**src/rtl/l2_req_arbiter.sv**
```systemverilog
// Round-robin arbiter sharing one L2 request port among NUM_REQ clk_fast requesters; one outstanding transaction.
// Optional response timeout is compiled in with `define L2_ARB_TIMEOUT_EN (default build: no timer, error stays 0).
module l2_req_arbiter #(
  parameter int NUM_REQ     = 4,
  parameter int ADDR_W      = 32,
  parameter int TIMEOUT_CYC = 64
) (
  input  logic                      clk_fast,
  input  logic                      reset_n,
  input  logic                      l2_slot,
  input  logic [NUM_REQ-1:0]        req,
  input  logic [NUM_REQ*ADDR_W-1:0] req_addr,
  input  logic [NUM_REQ-1:0]        req_we,
  output logic [NUM_REQ-1:0]        grant,
  output logic                      l2_req_valid,
  output logic [ADDR_W-1:0]         l2_req_addr,
  output logic                      l2_req_we,
  input  logic                      l2_resp_valid,
  output logic [NUM_REQ-1:0]        done,
  output logic                      error,
  output logic                      busy
);

  localparam int IDX_W = (NUM_REQ > 1) ? $clog2(NUM_REQ) : 1;
  localparam int CW    = IDX_W + 1;

  localparam logic [1:0] ST_IDLE      = 2'd0;
  localparam logic [1:0] ST_WAIT_SLOT = 2'd1;
  localparam logic [1:0] ST_WAIT_RESP = 2'd2;

  logic [1:0]         state_q, state_d;
  logic [NUM_REQ-1:0] grant_q, grant_d;
  logic [IDX_W-1:0]   win_q, win_d;
  logic [IDX_W-1:0]   rr_ptr_q, rr_ptr_d;
  logic [ADDR_W-1:0]  addr_q, addr_d;
  logic               we_q, we_d;
  logic               valid_q, valid_d;
  logic [NUM_REQ-1:0] done_q, done_d;
  logic               err_q, err_d;
  logic               busy_q, busy_d;

  logic               found_s;
  logic [IDX_W-1:0]   pick_s;
  logic [CW-1:0]      cand_s;
  logic [IDX_W-1:0]   rr_next_s;

  if (TIMEOUT_CYC < 2) begin : g_timeout_cfg_unused
  end

`ifdef L2_ARB_TIMEOUT_EN
  localparam int             TO_W    = (TIMEOUT_CYC > 2) ? $clog2(TIMEOUT_CYC) : 1;
  localparam logic [TO_W-1:0] TO_LAST = TO_W'(TIMEOUT_CYC - 1);
  logic [TO_W-1:0] timer_q, timer_d;
`endif

  // Winner search: first set request at or above rr_ptr, wrapping modulo NUM_REQ.
  always_comb begin
    found_s = 1'b0;
    pick_s  = {IDX_W{1'b0}};
    cand_s  = {CW{1'b0}};
    for (int off = 0; off < NUM_REQ; off++) begin
      cand_s = {1'b0, rr_ptr_q} + CW'(off);
      if (cand_s >= CW'(NUM_REQ)) begin
        cand_s = cand_s - CW'(NUM_REQ);
      end else begin
        cand_s = cand_s;
      end
      if (!found_s && req[cand_s[IDX_W-1:0]]) begin
        found_s = 1'b1;
        pick_s  = cand_s[IDX_W-1:0];
      end else begin
        found_s = found_s;
      end
    end
  end

  assign rr_next_s = (win_q == IDX_W'(NUM_REQ - 1)) ? {IDX_W{1'b0}} : win_q + IDX_W'(1);

  // Transaction FSM next-state and output-register computation.
  always_comb begin
    state_d  = state_q;
    grant_d  = grant_q;
    win_d    = win_q;
    rr_ptr_d = rr_ptr_q;
    addr_d   = addr_q;
    we_d     = we_q;
    valid_d  = 1'b0;
    done_d   = {NUM_REQ{1'b0}};
    err_d    = 1'b0;
`ifdef L2_ARB_TIMEOUT_EN
    timer_d  = timer_q;
`endif
    case (state_q)
      ST_IDLE: begin
        if (found_s) begin
          grant_d = {{(NUM_REQ-1){1'b0}}, 1'b1} << pick_s;
          win_d   = pick_s;
          addr_d  = req_addr[pick_s*ADDR_W +: ADDR_W];
          we_d    = req_we[pick_s];
          state_d = ST_WAIT_SLOT;
        end else begin
          state_d = ST_IDLE;
        end
      end
      ST_WAIT_SLOT: begin
        if (l2_slot) begin
          valid_d = 1'b1;
          state_d = ST_WAIT_RESP;
`ifdef L2_ARB_TIMEOUT_EN
          timer_d = {TO_W{1'b0}};
`endif
        end else begin
          state_d = ST_WAIT_SLOT;
        end
      end
      ST_WAIT_RESP: begin
        // A response arriving together with expiry takes priority, so error stays low.
        if (l2_resp_valid) begin
          done_d   = grant_q;
          grant_d  = {NUM_REQ{1'b0}};
          rr_ptr_d = rr_next_s;
          state_d  = ST_IDLE;
`ifdef L2_ARB_TIMEOUT_EN
        end else if (timer_q == TO_LAST) begin
          done_d   = grant_q;
          err_d    = 1'b1;
          grant_d  = {NUM_REQ{1'b0}};
          rr_ptr_d = rr_next_s;
          state_d  = ST_IDLE;
        end else begin
          timer_d  = timer_q + TO_W'(1);
          state_d  = ST_WAIT_RESP;
        end
`else
        end else begin
          state_d  = ST_WAIT_RESP;
        end
`endif
      end
      default: begin
        state_d = ST_IDLE;
        grant_d = {NUM_REQ{1'b0}};
      end
    endcase
    busy_d = (state_d != ST_IDLE);
  end

  // State and output registers; reset aborts any transaction without a completion pulse.
  always_ff @(posedge clk_fast or negedge reset_n) begin
    if (!reset_n) begin
      state_q  <= ST_IDLE;
      grant_q  <= {NUM_REQ{1'b0}};
      win_q    <= {IDX_W{1'b0}};
      rr_ptr_q <= {IDX_W{1'b0}};
      addr_q   <= {ADDR_W{1'b0}};
      we_q     <= 1'b0;
      valid_q  <= 1'b0;
      done_q   <= {NUM_REQ{1'b0}};
      err_q    <= 1'b0;
      busy_q   <= 1'b0;
`ifdef L2_ARB_TIMEOUT_EN
      timer_q  <= {TO_W{1'b0}};
`endif
    end else begin
      state_q  <= state_d;
      grant_q  <= grant_d;
      win_q    <= win_d;
      rr_ptr_q <= rr_ptr_d;
      addr_q   <= addr_d;
      we_q     <= we_d;
      valid_q  <= valid_d;
      done_q   <= done_d;
      err_q    <= err_d;
      busy_q   <= busy_d;
`ifdef L2_ARB_TIMEOUT_EN
      timer_q  <= timer_d;
`endif
    end
  end

  assign grant        = grant_q;
  assign l2_req_valid = valid_q;
  assign l2_req_addr  = addr_q;
  assign l2_req_we    = we_q;
  assign done         = done_q;
  assign error        = err_q;
  assign busy         = busy_q;

endmodule
```
**config.mk**
```make
export PLATFORM = asap7
export DESIGN_NAME = l2_req_arbiter
export DESIGN_NICKNAME = d
export VERILOG_FILES = /design/src/rtl/l2_req_arbiter.sv
export SDC_FILE = /design/constraint.sdc
export NUM_CORES = 1
export LEC_CHECK = 0
export ABC_AREA = 1
export BUFFER_PORTS_ARGS = -buffer_cell BUFx4_ASAP7_75t_R
export CORE_AREA = 0.5 0.5 17.3 10.8
export CORNER = TC
export DETAILED_ROUTE_END_ITERATION = 12
export DIE_AREA = 0 0 17.8 11.3
export PLACE_DENSITY_LB_ADDON = 0.05
export SYNTH_ARGS = -nofsm -noshare
export SYNTH_HDL_FRONTEND = slang
export SYNTH_SLANG_ARGS = --single-unit
```
**constraint.sdc**
```tcl
# times in ps, capacitances in fF
create_clock -name clk_fast -period 437 [get_ports clk_fast]
set_input_delay 87.4 -clock clk_fast [delete_from_list [all_inputs] [get_ports clk_fast]]
set_output_delay 87.4 -clock clk_fast [all_outputs]
set_load 5 [all_outputs]
```
* Word level (Yosys, flattened, before mapping)
Index checks and enable logic that the tools add are counted.
Operators by class: add/subtract/negate cells 8, $lt $le $gt $ge 9, equal/unequal tests 5, shift operators 2, muxes and demuxes 34, bitwise operators 1, reductions and logical operators 11
Operators with widths (count):
- $shiftx A128 B8 Y32 | 1
- $mux W2 | 11
- $mux W4 | 4
- $lt A2 B3 Y1 const B | 5
- $mux W1 | 12
- $pmux W4 S3 | 1
- $bmux W1 S2 | 5
- $ge A3 B3 Y1 const B | 3
- $sub A2 B1 Y2 const B | 4
- $add A2 B2 Y3 const B | 2
- $pmux W2 S3 | 1
- $eq A2 B2 Y1 const B | 2
- $ne A2 B2 Y1 const B | 2
- $reduce_and A2 Y1 | 2
- $shl A1 B2 Y4 const A | 1
- $add A2 B1 Y3 const B | 1
- $ge A2 B3 Y1 const B | 1
- $logic_and A1 B1 Y1 | 3
- $logic_not A1 Y1 | 3
- $reduce_and A3 Y1 | 1
- $add A2 B1 Y2 const B | 1
- $eq A2 B1 Y1 const B | 1
- $logic_not A2 Y1 | 1
- $reduce_bool A2 Y1 | 1
- $not A1 Y1 | 1
Word-level totals: bits in registers 49, input port bits 140, logic and storage cells 79

* Longest topological paths before layout
Gate-level depths: netlist (run 1).
depth after elaboration 17, depth in mapped cells 14, mapped depth without buffers 12

* Worst setup path after synthesis (run 1)
No wires, ideal clock.
path type reg2reg, from reg rr_ptr_q[0], to reg addr_q[19], in the netlist l2_req_addr[19], setup time 24.3 ps, arrival time 334.5 ps, required time 412.7 ps, setup slack 78.2 ps, cell stages (with the launch flop) 14, period minus slack after synthesis 358.8 ps, cells stage by stage DFFASRHQNx1 INVx2 NAND2x1 NAND2x1 INVx1 NAND2x1 NOR2x1 NAND2x1 NOR2x1 AOI21x1 BUFx6f BUFx3 NOR3x1 OAI21x1
Between the ends: word-level cells in the longest chain between the ends 15, elaborated cells on any way between the ends 39, classes of those cells add/sub: 7; order compare: 4; shift: 1; mux: 20; reduce/logical: 7
RTL lines:
- start, declared | line 34 | logic [IDX_W-1:0] rr_ptr_q, rr_ptr_d;
- start signal, assigned | line 154 | rr_ptr_q <= {IDX_W{1'b0}};
- start signal, assigned | line 168 | rr_ptr_q <= rr_ptr_d;
- branches (longest 15 deep; another with $add A2 B1 Y3)
- end signal, assigned | line 155 | addr_q <= {ADDR_W{1'b0}};
- end signal, assigned | line 169 | addr_q <= addr_d;
- end, declared | line 35 | logic [ADDR_W-1:0] addr_q, addr_d;
Parallel ways; which one is timed is not known. The select of a mux whose other input is x is not followed. A chain may end at the register's enable or synchronous reset.

* Worst setup path after layout (run 1)
from reg rr_ptr_q[0], to reg addr_q[17], in the netlist l2_req_addr[17]
Same word-level chain as after synthesis.

==> flow_metrics.py, run 1 <==
metrics = {
    "die": {
        "core_um2": 172,
        "ios": 184,
        "die_w_um": 17.8,
        "rows": 38,
        "dieArea_um2": 201,
        "initial_core_util": 0.387,
        "die_h_um": 11.3,
    },
    "clocking": {
        "cts_tree": "built",
        "htreeDepth": 2,
        "cts_setup_buffers": 0,
        "cts_resized": 0,
        "holdBufCountCts": 0,
        "clockBufferDepth": 2,
        "cts.clk_slew.worst_paths_ps": 32,
        "cts_root_buf": "BUFx4",
        "cts_buffers": 5,
        "cts_sinks": 49,
        "clk_latency_ps": 60,
    },
    "cells_and_area": {
        "diodes": 0,
        "drive_gt1_frac": 0.354,
        "fin_cells": 831,
        "postLayoutCoreUtil": 0.515,
        "area_growth_pct": 33.0,
        "multi_input_area_um2": 40.5,
        "final_nets": 894,
        "nFillCells": 934,
        "seqCellArea_um2": 18.6,
    },
    "global_route": {
        "grt_overflow_total": 0,
        "grt_busiest_layer": "M2",
        "grt_pass1_vias": 5471,
        "use_m3": 0.186,
        "grt_max_degree": 50,
        "track_usage": 0.104,
        "globalRoutem4Util": 0.0402,
        "grt_pass1_wl_um": 2650,
        "grt_use_m2": 0.266,
    },
    "critical_path": {
        "end_kind": "register",
        "cp_max_fo": 35,
        "worstPathCellList": "INVx2 > NAND2x1 > NAND2x1 > INVx1 > NAND2x1 > NOR2x1 > NAND2x1 > NOR2x1 > AOI21x1 > BUFx6f > NOR3x1 > OAI21x1",
        "reg2regPathDepth": 12,
        "cp_common_cell": "NAND2x1",
        "crit_arrival_ps": 453,
        "slowest_delay_ps": 93,
        "start_kind": "register",
        "rr_startpoint": "rr_ptr_q[0]",
        "r2r_slack_ps": 29,
        "cp_slowest_cell": "DFFASRHQNx1",
        "critPathRequiredTime_ps": 482,
        "reg2reg_to": "l2_req_addr[17]",
        "path_class": "register to register",
    },
    "drt": {
        "wl_per_cell_um": 1.98,
        "wirelength_um": 1650,
        "via_count": 5534,
        "vias_per_cell": 6.66,
        "firstDrtPassIters": 4,
        "first_iter_violations": 58,
        "ant_nets": 0,
        "route.detailed.drc": 0,
    },
    "run": {
        "max_cap_viol_count": 0,
    },
    "logic_synthesis": {
        "postSynthAreaPerCell_um2": 0.122,
        "synth_warnings": 1,
        "ys.flop_type": "DFFASRHQNx1",
        "synth_compound_area_frac": 0.266,
        "synth_fa_ha_area_frac": 0,
        "synth_xor_area_frac": 0.00483,
        "synth_comb_area_leader": "simple AND/OR/NAND/NOR gates",
        "synth_seq_cells": 49,
        "synth.largest_area_cell": "DFFASRHQNx1",
        "syn_inst": 543,
        "yosys.area_share.simple": 0.338,
        "synthesis.area_um2": 66.4,
        "synth.top_cell.area_share": 0.280,
        "async_flop_share": 1.00,
        "seq_area_frac_synth": 0.280,
        "synth_cell_types": 28,
        "synth_area_leaders": "DFFASRHQNx1 28%, OAI21x1 14%, AOI21x1 11%",
    },
    "sta": {
        "rsz0062_at_grt": "false",
        "slew_violations": 0,
        "max-slew-margin-rel": 0.554,
        "hold_violations": 0,
        "worstMarginPinSlew_ps": 143,
        "min_period_ps": 408,
        "setup_viol": 0,
        "hold_slack_ps": 40.6,
        "post-route-period-util": 0.933,
        "tns_ps": 0,
        "skew_ps": 4.19,
        "max_freq_ghz": 2.45,
    },
    "placed_design": {
        "hpwl_um": 1280,
        "portBuffers": 182,
        "dp.cells": 823,
        "gp_congestion": 0.563,
    },
    "status": {
        "status": "finished, final reports clean",
    },
    "min_path": {
        "min-delay-path-class": "input port to async pin",
    },
}
[cells by family (layout without fill, tap and decap cells)]
family                    after synthesis  after routing
AOI/OAI and AO/OA                     153            153
xor gates and xnor gates                2              2
buffers and inverters                 118            282
DFF                                    49             49
other                                   2             50
and+or+nand+nor                       219            219
[synth_stat cells, types with 3 or more instances]
cell / count
BUFx2: 18
NAND3x1: 34
OAI21x1: 79
BUFx4f: 4
AND2x2: 52
NAND2x1: 61
AND3x1: 27
NOR2x1: 29
AO22x1: 4
BUFx3: 12
AO21x1: 8
AOI21x1: 62
INVx2: 3
BUFx6f: 6
INVx1: 73
DFFASRHQNx1: 49
NOR3x1: 9
[state kept, by name, indices dropped and copies added (netlist names)]
name	count
busy	1
done	4
grant	4
l2_req_addr	32
l2_req_valid	1
l2_req_we	1
rr_ptr_q	2
state_q	2
win_q	2
[worst max-delay path: cells and delay by family (launching register included)]
kind / cells / cell delay, ps
simple gates: 7 / 145
buf+inv: 3 / 97
flops: 1 / 93
compound gates: 2 / 45
[worst max-delay path by stage]
stage                     slack (ps)         from         endpoint
after global routing              15  rr_ptr_q[0]  l2_req_addr[12]
after floorplan                   78  rr_ptr_q[0]  l2_req_addr[19]
final                             29  rr_ptr_q[0]  l2_req_addr[17]
after CTS                         34  rr_ptr_q[0]  l2_req_addr[20]
after detailed placement          33  rr_ptr_q[0]  l2_req_addr[17]
after global placement            41  rr_ptr_q[0]  l2_req_addr[14]
[layer usage]
metal / vias to the layer above / wire length, um / share of wire
M7: - / 0 / 0
M6: 0 / 0 / 0
M5: 0 / 44 / 0.027
M4: 94 / 191 / 0.12
M3: 369 / 699 / 0.42
M2: 2960 / 713 / 0.43
M1: 2111 / - / -
[placed cells by master (no fill, tap or decap)]
master	count
OR4x1	1
OAI21x1	79
BUFx3	6
OR3x1	2
CKINVDCx6p67	1
XNOR2x2	1
BUFx6f	9
AO21x1	8
INVx4	2
NAND2x2	2
AND2x4	1
INVx5	1
INVx2	3
INVx1	73
DFFASRHQNx1	49
TIELOx1	1
NOR3x1	9
NOR2x1	29
TIEHIx1	49
AND2x2	52
AND3x1	27
XOR2x2	1
BUFx4	187
OR2x2	1
NAND3x1	34
NAND2x1	61
AOI21x1	62
AO22x1	4
[cell type report]
type,count,share of cell area
multi-input cells,374,0.458
repair buffers,197,0.231
flip-flops and latches,49,0.210
inverters,77,0.0393
well taps,76,0.0251
tie cells,50,0.0247
clock inverters,3,0.00594
clock buffers,5,0.00577
[stage by stage]
stage               setup WS [ps]  area, um^2
floorplan                    78.2        68.5
global placement             40.8        87.3
detailed placement           32.6        87.3
CTS                          34.3        88.4
global route                 14.6        88.4
finish                       29.1        88.4
Power of run 1 is left out: the tool's default activity adds up to more than one toggle a clock period on the data nets, which glitch-free logic cannot reach.
==> run 2, diff against run 1 <==
- PLACE_DENSITY: unset -> 0.66
- PLACE_DENSITY_LB_ADDON: 0.05 -> unset
==> run 2 against run 1 <==
Count of clock-buffer cells in the layout unchanged. Worst hold slack improved by 6.2 ps. Setup slack worse by 13 ps. Critical endpoint is now l2_req_addr[8].
==> flow_metrics.py, run 2 (synthesized netlist as in run 1, its figures left out) <==
metrics = {
    "die": {
        "die_h_um": 11.3,
        "dieArea_um2": 201,
        "initial_core_util": 0.387,
        "rows": 38,
        "ios": 184,
        "core_um2": 172,
        "die_w_um": 17.8,
    },
    "sta": {
        "worstMarginPinSlew_ps": 130,
        "max-slew-margin-rel": 0.594,
        "hold_violations": 0,
        "hold_slack_ps": 46.8,
        "rsz0062_at_grt": "false",
        "setup_viol": 0,
        "skew_ps": 5.35,
        "post-route-period-util": 0.962,
        "min_period_ps": 420,
        "slew_violations": 0,
        "max_freq_ghz": 2.38,
        "tns_ps": 0,
    },
    "placed_design": {
        "hpwl_um": 1290,
        "portBuffers": 182,
        "gp_congestion": 0.557,
        "placed_area_um2": 87.2,
    },
    "run": {
        "max_cap_viol_count": 0,
    },
    "critical_path": {
        "path_class": "register to register",
        "crit_arrival_ps": 463,
        "start_kind": "register",
        "rr_startpoint": "rr_ptr_q[0]",
        "r2r_slack_ps": 17,
        "cp_max_fo": 16,
        "reg2reg_to": "l2_req_addr[8]",
        "reg2regPathDepth": 14,
        "critPathRequiredTime_ps": 479,
        "end_kind": "register",
    },
    "drt": {
        "firstDrtPassIters": 4,
        "first_iter_violations": 81,
        "ant_nets": 0,
        "via_count": 5471,
        "route.detailed.drc": 0,
        "wl_per_cell_um": 2.00,
        "wirelength_um": 1670,
        "vias_per_cell": 6.57,
    },
    "cells_and_area": {
        "final_nets": 896,
        "postLayoutCoreUtil": 0.514,
        "area_growth_pct": 32.8,
        "drive_gt1_frac": 0.355,
        "postLayoutCellArea_um2": 88.2,
        "layout_common_cells": "187 x BUFx4, 79 x OAI21x1, 73 x INVx1",
        "largest_reg_flops": 32,
        "diodes": 0,
        "final_common_cell": "BUFx4",
    },
    "global_route": {
        "grt_overflow_total": 0,
        "track_usage": 0.105,
        "grt_pass1_vias": 5345,
        "grt_max_degree": 50,
        "grt_pass1_wl_um": 2660,
    },
    "clocking": {
        "cts_tree": "built",
        "cts_buffers": 5,
        "cts_root_buf": "BUFx4",
        "clockBufferDepth": 2,
        "cts.clk_slew.worst_paths_ps": 31,
        "clk_latency_ps": 61,
        "htreeDepth": 2,
        "holdBufCountCts": 0,
        "cts_resized": 0,
        "cts_setup_buffers": 0,
        "cts_sinks": 49,
    },
    "min_path": {
        "min-delay-path-class": "input port to async pin",
    },
    "status": {
        "status": "finished, final reports clean",
    },
}
-- run 2: changes by cell type in the layout (fill, tap and decap cells not counted), sizes merged --
| cell | change |
|---|---|
| BUF | +2 |
-- run 2: worst max-delay path, cell delays in order (launching register included) --
cell and delay (ps):
DFFASRHQNx1 60, BUFx3 37, INVx2 27, NAND2x1 19, NAND2x1 22, INVx1 14
NAND2x1 20, NOR2x1 17, NAND2x1 24, NAND2x2 32, NAND2x2 19, BUFx3 37
AND2x2 32, OAI21x1 11, AOI21x1 16
-- run 2: per-stage QoR --
step	std cells	setup WS (ps)
after floorplan	591	78.2
after global placement	825	36.4
after detailed placement	825	22.7
after CTS	833	25.9
after global routing	833	2.38
final	833	16.6
-- run 2: worst max-delay path by stage --
stage                      from              end  cells past startpoint
finish              rr_ptr_q[0]   l2_req_addr[8]                     14
global route        rr_ptr_q[0]  l2_req_addr[19]                     13
CTS                 rr_ptr_q[0]  l2_req_addr[20]                     13
detailed placement  rr_ptr_q[0]  l2_req_addr[20]                     13
global placement         req[2]  l2_req_addr[27]                     12
floorplan           rr_ptr_q[0]  l2_req_addr[19]                     13
-- run 2: per-layer routing --
metal	vias to the layer above	global-route usage	wire [um]
M7	-	0	0
M2	2880	0.265	704
M3	396	0.188	707
M6	0	0	0
M4	80	0.0460	214
M1	2115	-	-
M5	0	0.0145	40
-- run 2: layout make-up --
| type | count | area (um^2) |
|---|---|---|
| multi-input combinational | 374 | 40.5 |
| clock buffer | 5 | 0.510 |
| sequential | 49 | 18.6 |
| timing repair buffer | 199 | 20.3 |
| tap | 76 | 2.22 |
| clock inverter | 3 | 0.510 |
| inverter | 77 | 3.47 |
| tie | 50 | 2.19 |
| fill | 903 | 83.5 |
Power of run 2 is left out for the same reason.
==> run 3, diff against run 2 <==
- ABC_AREA: 1 -> unset
- CORE_AREA: 0.5 0.5 17.3 10.8 -> 0.5 0.5 15 9.4
- DIE_AREA: 0 0 17.8 11.3 -> 0 0 15.5 9.9
- PLACE_DENSITY: 0.66 -> 0.7
==> run 3 against run 2 <==
Register-to-register slack improved by 98 ps. Sequential cell count unchanged. Non-clock buffer count decreased by 9. Maximum frequency increased by 31%. Clock skew decreased by 1.9 ps. Cell count decreased by 18%. Count of clock-buffer cells in the layout increased by 3. Setup slack improved by 98 ps. Critical path depth decreased by 7. Die area decreased by 24%. First-iteration DRC count increased by 25%. Largest cell class unchanged.
==> flow_metrics.py, run 3 <==
metrics = {
    "cells_and_area": {
        "area_growth_pct": 45.1,
        "largest_reg_flops": 32,
        "layout_common_cells": "187 x BUFx4, 136 x NAND2x1, 52 x INVx1",
        "fin_cells": 684,
        "nFillCells": 695,
        "final_nets": 759,
        "diodes": 0,
        "drive_gt1_frac": 0.335,
        "postLayoutCoreUtil": 0.572,
        "final_common_cell": "BUFx4",
    },
    "logic_synthesis": {
        "synth_compound_area_frac": 0.120,
        "synth_area_leaders": "DFFASRHQNx1 38%, NAND2x1 24%, AO32x1 8.8%",
        "synthesis.area_um2": 49.1,
        "synth_cell_types": 24,
        "synth_seq_cells": 49,
        "async_flop_share": 1.00,
        "synth_xor_area_frac": 0.00327,
        "ys.flop_type": "DFFASRHQNx1",
        "seq_area_frac_synth": 0.378,
        "synth_fa_ha_area_frac": 0,
        "synth_warnings": 1,
        "yosys.area_share.simple": 0.400,
        "synth.most_common_cell": "NAND2x1",
        "synth_comb_area_leader": "simple AND/OR/NAND/NOR gates",
        "synthTopCellsByCount": "136 x NAND2x1, 52 x INVx1, 49 x DFFASRHQNx1",
        "synth.top_cell.area_share": 0.378,
        "synth.largest_area_cell": "DFFASRHQNx1",
        "postSynthAreaPerCell_um2": 0.122,
        "syn_inst": 404,
    },
    "clocking": {
        "clockBufferDepth": 2,
        "clk_latency_ps": 58,
        "cts_root_buf": "BUFx4",
        "cts_resized": 0,
        "cts_buffers": 5,
        "cts.clk_slew.worst_paths_ps": 27,
        "cts_setup_buffers": 0,
        "cts_tree": "built",
        "cts_sinks": 49,
        "holdBufCountCts": 0,
        "htreeDepth": 2,
    },
    "drt": {
        "first_iter_violations": 101,
        "via_count": 4543,
        "wirelength_um": 1320,
        "wl_per_cell_um": 1.93,
        "firstDrtPassIters": 4,
        "route.detailed.drc": 0,
        "ant_nets": 0,
        "vias_per_cell": 6.64,
    },
    "die": {
        "ios": 184,
        "rows": 32,
        "die_h_um": 9.90,
        "die_w_um": 15.5,
        "core_um2": 125,
        "initial_core_util": 0.394,
        "dieArea_um2": 153,
    },
    "global_route": {
        "grt_max_degree": 50,
        "grt_pass1_wl_um": 2110,
        "grt_overflow_total": 0,
        "grt_pass1_vias": 4398,
        "track_usage": 0.106,
    },
    "critical_path": {
        "end_kind": "register",
        "start_kind": "register",
        "critPathRequiredTime_ps": 479,
        "path_class": "register to register",
        "cp_max_fo": 32,
        "crit_arrival_ps": 364,
    },
    "sta": {
        "post-route-period-util": 0.737,
        "worstMarginPinSlew_ps": 130,
        "tns_ps": 0,
        "max_freq_ghz": 3.11,
        "min_period_ps": 322,
        "setup_viol": 0,
        "hold_violations": 0,
        "max-slew-margin-rel": 0.595,
        "rsz0062_at_grt": "false",
        "skew_ps": 3.46,
        "slew_violations": 0,
    },
    "power": {
        "leakagePower_uw": 0.0524,
        "vdd_drop_max_mv": 5.15,
        "power.density_nw_per_um2": 13800,
    },
    "placed_design": {
        "gp_congestion": 0.563,
        "dp.cells": 676,
        "hpwl_um": 976,
        "portBuffers": 182,
    },
    "min_path": {
        "min-delay-path-class": "input port to async pin",
    },
    "run": {
        "max_cap_viol_count": 0,
    },
    "status": {
        "status": "finished, final reports clean",
    },
}
-- run 3: changes by cell type in the layout (fill, tap and decap cells not counted), sizes merged, moves of 33 or more --
cell / previous run / this run
AND2: 53 / 2
NAND2: 63 / 136
AND4: 0 / 33
OAI21: 79 / 0
AOI21: 62 / 1
AO32: 0 / 37
NAND3: 34 / 0
-- run 3: worst paths after layout --
check	startpoint	end	slack, ps	cells after the start
setup / recovery	rr_ptr_q[1]	l2_req_addr[13]	115	7
hold / removal	reset_n	l2_req_addr[12]	45	1
setup reg to reg	rr_ptr_q[1]	l2_req_addr[13]	115	7
hold reg to reg	grant[2]	done[2]	58	1
max in group asynchronous	reset_n	l2_req_addr[28]	357	1
min in group clk_fast	l2_slot	l2_req_valid	53	2
-- run 3: where the power goes --
group          leakage [uW]  internal, uW  switching, uW  total, uW
Combinational        0.0423           264            370        634
Sequential          0.00874           223           39.7        263
Clock               0.00138          45.6           42.8       88.5
Total                0.0524           533            452        986
-- run 3: cells by family (layout without fill, tap and decap cells) --
group,Yosys count,in the layout
XOR/XNOR,1,1
other,2,50
flip-flops,49,49
AO/OA/AOI/OAI,51,51
buffers and inverters,82,250
AND/OR/NAND/NOR,219,219
-- run 3: metrics by stage --
step / setup WS, ps / instance area, um^2 / hold WS, ps / total power [uW]
after detailed placement: 70.9 / 70.2 / 59.3 / 902
after global routing: 108 / 71.2 / 46.4 / 1020
after floorplan: 127 / 51.2 / 57.3 / 736
final: 115 / 71.2 / 44.7 / 986
after CTS: 121 / 71.2 / 50.1 / 988
after global placement: 77.3 / 70.2 / 58.5 / 896
-- run 3: cell type report --
| cell class | instances | area, um^2 | area share |
|---|---|---|---|
| clock buffers | 8 | 1.06 | 0.0149 |
| inverters | 52 | 2.27 | 0.0319 |
| multi-input cells | 271 | 25.7 | 0.361 |
| flip-flops and latches | 49 | 18.6 | 0.261 |
| well taps | 64 | 1.87 | 0.0262 |
| tie cells | 50 | 2.19 | 0.0307 |
| repair buffers | 190 | 19.6 | 0.275 |
-- run 3: worst max-delay path, cell delays in order, from the launching register on --
cell and delay, ps:
DFFASRHQNx1 80, AND2x2 32, AO21x1 25, AOI221x1 24, BUFx3 67, NAND2x1 17, AO32x1 36, NOR2x1 12
-- run 3: metal layers --
layer / global-route usage / vias to the layer above / routed length [um] / part of all wire
M1: - / 1711 / - / -
M2: 0.261 / 2362 / 508 / 0.38
M3: 0.176 / 384 / 535 / 0.40
M4: 0.0676 / 84 / 235 / 0.18
M5: 0.0216 / 2 / 42 / 0.032
M6: 0 / 0 / 0 / 0
M7: 0 / - / 0 / 0
(Power assumes the default switching activity.)
